==> src/rtl/fetch_queue.sv <==
// Instruction buffer between fetch and decode: circular FIFO of {instr, pc}
// with valid/ready on both sides and a flush that drops all wrong-path entries.
module fetch_queue #(
  parameter int DEPTH  = 4,
  parameter int DATA_W = 32
) (
  input  logic                     clk,
  input  logic                     rst,
  input  logic                     in_valid,
  input  logic [DATA_W-1:0]        in_instr,
  input  logic [DATA_W-1:0]        in_pc,
  output logic                     in_ready,
  output logic                     out_valid,
  output logic [DATA_W-1:0]        out_instr,
  output logic [DATA_W-1:0]        out_pc,
  input  logic                     out_ready,
  input  logic                     flush,
  output logic [$clog2(DEPTH):0]   count
);

  localparam int PTR_W = $clog2(DEPTH);
  localparam int CNT_W = PTR_W + 1;
  localparam logic [CNT_W-1:0]  FULL_CNT = CNT_W'(DEPTH);
  localparam logic [CNT_W-1:0]  CNT_ONE  = CNT_W'(1);
  localparam logic [PTR_W-1:0]  PTR_ONE  = PTR_W'(1);
  localparam logic [DATA_W-1:0] NOP      = DATA_W'(32'h0000_0013);

  logic [DATA_W-1:0] instr_mem [DEPTH];
  logic [DATA_W-1:0] pc_mem    [DEPTH];
  logic [PTR_W-1:0]  wr_ptr;
  logic [PTR_W-1:0]  rd_ptr;
  logic              push;
  logic              pop;

  // Handshake: a transfer happens on a rising edge where valid && ready are
  // both high; flush suppresses both transfers that cycle. in_ready depends
  // only on count, so a pop never opens a slot for a push in the same cycle.
  assign in_ready  = (count != FULL_CNT);
  assign out_valid = (count != '0);
  assign push      = in_valid && in_ready && !flush;
  assign pop       = out_valid && out_ready && !flush;

  always_comb begin
    out_instr = NOP;
    out_pc    = '0;
    if (out_valid) begin
      out_instr = instr_mem[rd_ptr];
      out_pc    = pc_mem[rd_ptr];
    end
  end

  // Storage is not reset; validity is tracked entirely by count.
  always_ff @(posedge clk) begin
    if (push) begin
      instr_mem[wr_ptr] <= in_instr;
      pc_mem[wr_ptr]    <= in_pc;
    end
  end

  always_ff @(posedge clk or negedge rst) begin
    if (!rst) begin
      wr_ptr <= '0;
      rd_ptr <= '0;
      count  <= '0;
    end else if (flush) begin
      wr_ptr <= '0;
      rd_ptr <= '0;
      count  <= '0;
    end else begin
      if (push) wr_ptr <= wr_ptr + PTR_ONE;
      if (pop)  rd_ptr <= rd_ptr + PTR_ONE;
      case ({push, pop})
        2'b10:   count <= count + CNT_ONE;
        2'b01:   count <= count - CNT_ONE;
        default: count <= count;
      endcase
    end
  end

endmodule

==> config.mk <==
export PLATFORM = ihp-sg13g2
export DESIGN_NAME = fetch_queue
export DESIGN_NICKNAME = d
export VERILOG_FILES = /design/src/rtl/fetch_queue.sv
export SDC_FILE = /design/constraint.sdc
export NUM_CORES = 1
export LEC_CHECK = 0
export ABC_AREA = 0
export BUFFER_PORTS_ARGS = -buffer_cell sg13g2_buf_4
export CELL_PAD_IN_SITES_DETAIL_PLACEMENT = 0
export CELL_PAD_IN_SITES_GLOBAL_PLACEMENT = 2
export CORE_MARGIN = 20
export CORE_UTILIZATION = 50
export CTS_BUF_LIST = sg13g2_buf_2 sg13g2_buf_4 sg13g2_buf_8
export CTS_CLUSTER_SIZE = 8
export DETAILED_ROUTE_END_ITERATION = 8
export PLACE_DENSITY_LB_ADDON = 0.1
export RECOVER_POWER = 25
export SLEW_MARGIN = 0
export SYNTH_ARGS = -nofsm -noshare
export SYNTH_HDL_FRONTEND = slang
export SYNTH_SLANG_ARGS = --single-unit
==> constraint.sdc <==
create_clock -name clk -period 2.8 [get_ports clk]
set_input_delay 0.28 -clock clk [delete_from_list [all_inputs] [get_ports clk]]
set_output_delay 0.28 -clock clk [all_outputs]
set_load 0.01 [all_outputs]
### Word-level counts from Yosys, hierarchy flattened

Memory sizes are Yosys's and may differ from the RTL's.
Index checks and enable logic that the tools add are counted.

| storage, ports and cells | value |
|---|---|
| register bits after elaboration | 7 |
| input bits | 69 |
| output and inout port bits | 69 |
| RAM bits | 256 |
| memories | 2 |
| logic and storage cells | 31 |

| cells by class | value |
|---|---|
| reductions and logical operators | 9 |
| multiplexer cells | 10 |
| eq/ne operators | 3 |
| add/subtract/negate cells | 4 |

Memories:

| memory | depth | bits a word | rd ports | clocked after Yosys merged registers in | write ports | RTL line | RTL |
|---|---|---|---|---|---|---|---|
| instr_mem | 4 | 32 | 1 | 0 | 1 | 28 | `logic [DATA_W-1:0] instr_mem [DEPTH];` |
| pc_mem | 4 | 32 | 1 | 0 | 1 | 29 | `logic [DATA_W-1:0] pc_mem [DEPTH];` |

Operator list:

| kind | count |
|---|---|
| two-way mux 32 bit | 2 |
| two-way mux 2 bit | 4 |
| one-hot mux 3 bit (2 select lines) | 1 |
| nonzero test 3 bit | 2 |
| adder 2 x 1 -> 2 bit, second input constant | 2 |
| logical AND 1 bit | 4 |
| nonzero test 2 bit | 2 |
| adder 3 x 1 -> 3 bit, second input constant | 1 |
| two-way mux 3 bit | 1 |
| inequality test 3 bit, second input constant | 1 |
| subtractor 3 x 1 -> 3 bit, second input constant | 1 |
| == test 2 x 1 -> 1 bit, second input constant | 1 |
| == test 2 bit, second input constant | 1 |
| two-way mux 1 bit | 2 |
| logical NOT 1 bit | 1 |

### Longest topological paths before layout

Gate-level depths: netlist of the first run.

| logic depth | value |
|---|---|
| depth after elaboration | 6 |
| gate-level depth with buffers | 8 |
| gate-level depth less buffers | 5 |

### Least setup slack after synthesis of the first run

No wires, ideal clock.

| timing path | value |
|---|---|
| kind | register to output |
| start | register rd_ptr[0] |
| end | output out_instr[26] |
| slack | 1.598 ns |
| cell stages (with the launch flop) | 6 |
| arrival | 0.922 ns |
| buffers on the path | 3 |
| data required time | 2.520 ns |
| path through | dfrbpq_1 -> buf_1 -> buf_4 -> buf_2 -> mux4_1 -> and2_1 |

| on the way | value |
|---|---|
| longest elaborated chain between the ends | 2 |

Ends and longest elaborated chain:

| element | RTL line | RTL |
|---|---|---|
| from (decl) | 31 | `logic [PTR_W-1:0] rd_ptr;` |
| from (signal assigned) | 71 | `if (pop) rd_ptr <= rd_ptr + PTR_ONE;` |
| memory read (4 x 32 bit) | -- |  |
| two-way mux 32 bit | 46 | `if (out_valid) begin` |
| to (decl) | 14 | `output logic [DATA_W-1:0] out_instr,` |

Every way passes these cells.

### Worst setup path after layout of the first run

| timing path | value |
|---|---|
| start | register rd_ptr[0] |
| end | output out_pc[24] |

| on the way | value |
|---|---|
| longest elaborated chain between the ends | 2 |

Ends and longest elaborated chain:

| element | RTL line | RTL |
|---|---|---|
| memory read (4 x 32 bit) | -- |  |
| two-way mux 32 bit | 46 |  |
| to (decl) | 15 | `output logic [DATA_W-1:0] out_pc,` |

Every way passes these cells.

==> metrics.cfg, run 1 <==
[logic_synthesis]
seq_area_frac_synth_pct=58.40
ys.flop_type=dfrbpq_1
synth_top_area_share_pct=58.40
synth_area_leaders=dfrbpq_1, mux2_1, mux4_1
yosysWarnings=1
syn_inst=747
synth.most_common_cell=dfrbpq_1
yosys-top-cells-count=dfrbpq_1, mux2_1, mux4_1
synth_area_um2=22060
synth.ff_latch_count=263
synth_area_per_cell_um2=29.53
synth_top_cell_by_area=dfrbpq_1
ys_types=33

[cts]
hold_buffers=0
clkLatencyLatePin_ns=0.28
cts.repair.resized=0
postCtsSetupRepairBufs=0
clkSlewWorstSetupHoldPaths_ns=0.03
cts_num_sinks=263
root_buffer=buf_8
htreeDepth=3
clk_path_buf_depth=3
cts_buffers=42
cts_tree=done

[cells_and_area]
syn2layout_area_growth_pct=20.28
multi_input_area_um2=8069
n_antenna_cell=0
drive_gt1_share_pct=16.27
final_util_pct=61.98
fin_nets=1274
seq_area_um2=12880
n_fill_cell=2058

[sta]
tns_ns=0
layout_min_cycle_time_ns=2.143
max_slew_margin_pct=79.06
drv_fanout=0
finalCritPeriodShare_pct=76.53
worst_slack_ns=0.6572
skew_ns=0.006368
rsz0062_at_grt=no
fmax_mhz=466.7
tightest_slew_ns=0.5250
setup_viol=0
slew_viol_final=0
hold_violations=0

[hold_path]
hold_path.class=input pin to flop

[power]
powerDensity_nw_per_um2=389.4
power_switching_uw=1706
p_leak_uw=1.200
comb_power_share_pct=13.0
p_clk_share_pct=21.7
switching_share_pct=16.51
p_seq_share_pct=65.3
peakVddDrop_mv=2.795
power_report.internal_total_uw=8626

[placed_design]
post-dp-hpwl_um=27770
place_ws_ns=0.9228
place.gp.congestion=0.5110
port-buffer-count=137

[drt]
wl_per_cell_um=30.15
drt-pass1-iter-count=4
num_vias=6624
metal3_length_um=17170
wirelength_metal2_um=19250
route.metal4.wl_um=87
antenna_left=0
drt_iter0_markers=213
via_per_inst=5.470
totalWireLength_um=36510
drc_errors=0

[run]
max-cap-violations=0

[floorplanning]
start_util_pct=51.53
die_y_um=250.1
core_area_um2=42820
die_area_um2=62530
taps=0
die_width_um=250.1
ios=138
rows=54

[critical_path]
cpLargestDelayFamily=buffers and inverters
start_kind=flop
cpMostUsedCell=buf_1
critPathMaxFanout=8
crit_buf_inv=3
cp_slowest_cell=buf_1
path_cells=buf_1 -> buf_1 -> mux4_1 -> and2_1 -> buf_4
crit_required_ns=2.52
cpPeakStageDelay_ns=0.42
end_kind=primary output
critPathKind=flop to primary output
crit_arrival_ns=1.86

[global_route]
gr-total-overflow=0
antenna_found_initial=0
grt_start_max_net_pins=9
grt_use_total_pct=7.740
grt_pass1_wl_um=55680
grt_pass1_vias=7622

[status]
status=finished clean

## layout make-up
class / instances / share of cell area, %
Multi-Input combinational cell: 424 / 30.41
Inverter: 4 / 0.1026
Clock inverter: 1 / 0.02051
Sequential cell: 263 / 48.55
Clock buffer: 49 / 4.356
Timing Repair Buffer: 214 / 9.559
Tie cell: 256 / 7.002
## kinds of logic (layout without fill, tap and decap cells)
family / Yosys count / in the layout / synth area share [%]
simple gates: 93 / 93 / 3.890
buf+inv: 59 / 268 / 4.918
xor+xnor: 3 / 3 / 0.1974
mux: 321 / 321 / 32.22
compound gates: 7 / 7 / 0.3372
other cells: 1 / 256 / 0.03290
flops: 263 / 263 / 58.40
## final timing paths
path	startpoint	endpoint	cells after the start	slack, ns
max in group asynchronous	rst	count[1]$_DFFE_PN0P_	1	2.42
min in group asynchronous	rst	count[0]$_DFFE_PN0P_	1	0.36
max	rd_ptr[0]$_DFFE_PN0P_	out_pc[24]	5	0.66
min reg2reg	pc_mem[1][8]$_DFFE_PP_	pc_mem[1][8]$_DFFE_PP_	1	0.32
max reg2reg	count[0]$_DFFE_PN0P_	pc_mem[1][1]$_DFFE_PP_	7	0.78
min	flush	wr_ptr[0]$_DFFE_PN0P_	2	0.15
## per-stage QoR
stage / total power, uW / hold slack (ns) / instance area (um^2) / cells
3_5_place_dp: 8169 / 0.3094 / 25440 / 1161
2_1_floorplan: 7701 / 0.2987 / 23910 / 1002
5_1_grt: 10710 / 0.1233 / 26540 / 1211
3_3_place_gp: 8136 / 0.3081 / 25440 / 1161
6_report: 10330 / 0.1478 / 26540 / 1211
4_1_cts: 10410 / 0.1278 / 26600 / 1211
## cells in the final DEF, fill, tap and decap left out, drive strengths merged, types with 2 or more instances in the layout
cell | netlist | routed
inv | 4 | 5
mux2 | 257 | 257
dfrbpq | 263 | 263
o21ai | 2 | 2
xor2 | 2 | 2
a21oi | 4 | 4
nor3 | 2 | 2
mux4 | 64 | 64
nand2 | 5 | 5
tiehi | 1 | 256
nand3 | 4 | 4
nor4 | 2 | 2
buf | 55 | 262
nand3b | 2 | 2
or2 | 3 | 3
nor2 | 8 | 8
and2 | 62 | 62
## registers in the layout, summed over array words and instances (netlist names)
name	count
instr_mem	128
pc_mem	128
count	3
rd_ptr	2
wr_ptr	2
## metal layers
metal	global-route usage, %	part of all wire (%)
Metal5	0	0
Metal4	0	0.24
Metal2	18.11	53
Metal3	13.32	47
## power by group through the flow
stage          sequential, uW  clock, uW  combinational (uW)
2_1_floorplan            6670          0                1030
3_3_place_gp             6800          0                1340
3_5_place_dp             6810          0                1360
4_1_cts                  6760       2270                1370
5_1_grt                  6830       2410                1470
6_report                 6750       2240                1350
Power figures use the tool's default switching activity.
==> inputs of run 2 (changes only) <==
--- a/config.mk
+++ b/config.mk
@@ -10,7 +10,7 @@
 export CELL_PAD_IN_SITES_DETAIL_PLACEMENT = 0
 export CELL_PAD_IN_SITES_GLOBAL_PLACEMENT = 2
 export CORE_MARGIN = 20
-export CORE_UTILIZATION = 50
+export CORE_UTILIZATION = 46
 export CTS_BUF_LIST = sg13g2_buf_2 sg13g2_buf_4 sg13g2_buf_8
 export CTS_CLUSTER_SIZE = 8
 export DETAILED_ROUTE_END_ITERATION = 8
==> constraint.sdc (replaced) <==
create_clock -name clk -period 2 [get_ports clk]
set_input_delay 0.2 -clock clk [delete_from_list [all_inputs] [get_ports clk]]
set_output_delay 0.2 -clock clk [all_outputs]
set_load 0.01 [all_outputs]
==> run 2 against run 1 <==
- final cell count up 1.7%
- sequential cell count unchanged
- critical path depth unchanged
- clock skew up 0.0012 ns
- die area up 7.3%
- sequential share of layout area down 0.35 points
- non-clock buffer count up 20
- via count up 1.4%
- first-iteration DRC count down 37%
- total power up 40%
- critical path type unchanged
- largest power group unchanged
==> metrics.cfg, run 2 (same netlist as run 1, synthesis figures left out) <==
[status]
status=finished clean

[cts]
clk_path_buf_depth=3  ; unchanged
root_buffer=buf_8
clkLatencyLatePin_ns=0.28  ; about the same
cts_buffers=42  ; unchanged
htreeDepth=3  ; unchanged
clkSlewWorstSetupHoldPaths_ns=0.03  ; about the same
cts_tree=done
cts_num_sinks=263  ; unchanged

[floorplanning]
die_width_um=259.0  ; +3.6%
start_util_pct=46.88  ; -4.6 points
taps=0  ; unchanged
rows=57  ; +5.6%
ios=138  ; unchanged
die_area_um2=67080  ; +7.3%
die_y_um=259.0  ; +3.6%
core_area_um2=47060  ; +9.9%

[critical_path]
end_kind=primary output
r2r_cells=6  ; -1
ff2ff_setup_slack_ns=0.40  ; -0.38 ns
critPathKind=flop to primary output
timing.rr.end=pc_mem[3][11]$_DFFE_PP_
r2r-start=count[2]$_DFFE_PN0P_
crit_arrival_ns=1.50  ; -0.36 ns
crit_required_ns=1.80  ; -0.72 ns
cp-startpoint=rd_ptr[0]$_DFFE_PN0P_
start_kind=flop
critPathMaxFanout=8  ; unchanged

[sta]
skew_ns=0.007569  ; +0.001201 ns
layout_min_cycle_time_ns=1.702
slew_viol_final=0  ; unchanged
tns_ns=0  ; unchanged
hold_violations=0  ; unchanged
finalCritPeriodShare_pct=85.08
tightest_slew_ns=0.3352  ; -0.1898 ns
drv_fanout=0  ; unchanged
setup_viol=0  ; unchanged
rsz0062_at_grt=no
max_slew_margin_pct=86.63  ; +7.6 points
worst_slack_ns=0.2983  ; -0.3589 ns
fmax_mhz=587.7

[placed_design]
place.gp.congestion=0.5015  ; -1.9%
place_ws_ns=0.4436  ; -0.4792 ns
port-buffer-count=137  ; unchanged
post-dp-hpwl_um=28500  ; +2.6%

[cells_and_area]
n_antenna_cell=0  ; unchanged
top_regs=instr_mem x128, pc_mem x128, count x3
fin_nets=1294  ; +1.6%
n_fill_cell=2384  ; +16%
final_cell_mix=dfrbpq_1, tiehi, mux2_1
syn2layout_area_growth_pct=21.14
layout_commonest_cell=dfrbpq_1
drive_gt1_share_pct=16.25  ; -0.021 points

[hold_path]
holdPathEnd=wr_ptr[0]$_DFFE_PN0P_
min_path_cells=2  ; unchanged
hold_path.class=input pin to flop
holdCritStartpoint=flush

[drt]
drc_errors=0  ; unchanged
drt_iter0_markers=135  ; -37%
wl_per_cell_um=30.26  ; +0.36%
num_vias=6718  ; +1.4%
via_per_inst=5.457  ; -0.23%
totalWireLength_um=37240  ; +2.0%
drt-pass1-iter-count=4  ; unchanged
antenna_left=0  ; unchanged

[global_route]
grt_start_max_net_pins=9  ; unchanged
gr-total-overflow=0  ; unchanged
grt_pass1_vias=7801  ; +2.3%
grt_pass1_wl_um=56820  ; +2.0%
grt_use_total_pct=7.381  ; -0.36 points
antenna_found_initial=0  ; unchanged

[run]
max-cap-violations=0  ; unchanged

[power]
powerDensity_nw_per_um2=541.3  ; +39%
peakVddDrop_mv=6.722  ; +140%
p_leak_uw=1.458  ; +21%

## run 2: cell count changes in the layout (fill, tap and decap cells not counted)
cell,before,now
buf_1,71,89
buf_2,10,8
buf_4,132,134
buf_8,49,50
dlygate4sd2_1,1,2
nor2_1,8,7
nor2_2,0,1
nor3_1,2,1
nor3_2,0,1
## run 2: worst max-delay path by stage
stage | to | slack [ns]
finish | out_instr[21] | 0.30
detailed placement | out_instr[5] | 0.44
global placement | out_instr[5] | 0.46
CTS | out_instr[5] | 0.11
global route | out_instr[19] | 0.08
floorplan | instr_mem[3][0]$_DFFE_PP_ | 0.86
## run 2: timing repair
item                       in CTS  in global routing
setup endpoints to repair       0                 10
gates resized for setup         0                  1
setup buffers                   0                  2
hold buffers                    0                  0
## run 2: layer usage
layer | part of all wire [%] | vias up | track usage (%) | routed length, um
Metal1 | - | 3723 | - | -
Metal2 | 51 | 2974 | 16.68 | 19160
Metal3 | 48 | 21 | 13.15 | 17970
Metal4 | 0.32 | 0 | 0 | 120
Metal5 | 0 | - | 0 | 0
## run 2: through the flow
| stage | total power [uW] | instances | hold slack, ns | area, um^2 | utilization (%) |
|---|---|---|---|---|---|
| 2_1_floorplan | 10780 | 1002 | 0.2970 | 23910 | - |
| 3_3_place_gp | 11420 | 1179 | 0.3084 | 25590 | 54.37 |
| 3_5_place_dp | 11450 | 1179 | 0.3096 | 25590 | 54.37 |
| 4_1_cts | 14590 | 1229 | 0.05831 | 26750 | 56.84 |
| 5_1_grt | 15010 | 1231 | 0.05000 | 26730 | 56.80 |
| 6_report | 14470 | 1231 | 0.08453 | 26730 | 56.80 |
## run 2: power breakdown
part	internal, uW	total (uW)	switching [uW]
Combinational	1300	1890	589
Clock	1800	3120	1320
Sequential	8980	9450	472
## run 2: area by class of cell
class / instances / area (um^2) / area share (%)
clock buffers: 49 / 1156 / 4.324
tie cells: 256 / 1858 / 6.952
inverters: 4 / 27.22 / 0.1018
clock inverters: 1 / 5.443 / 0.02037
repair buffers: 234 / 2716 / 10.16
flip-flops and latches: 263 / 12880 / 48.21
multi-input cells: 424 / 8080 / 30.23
## run 2: critical path, stage by stage, from the launching register on
cell,delay (ns)
dfrbpq_1,0.31
buf_4,0.19
buf_1,0.25
mux4_1,0.30
and2_1,0.09
buf_4,0.08
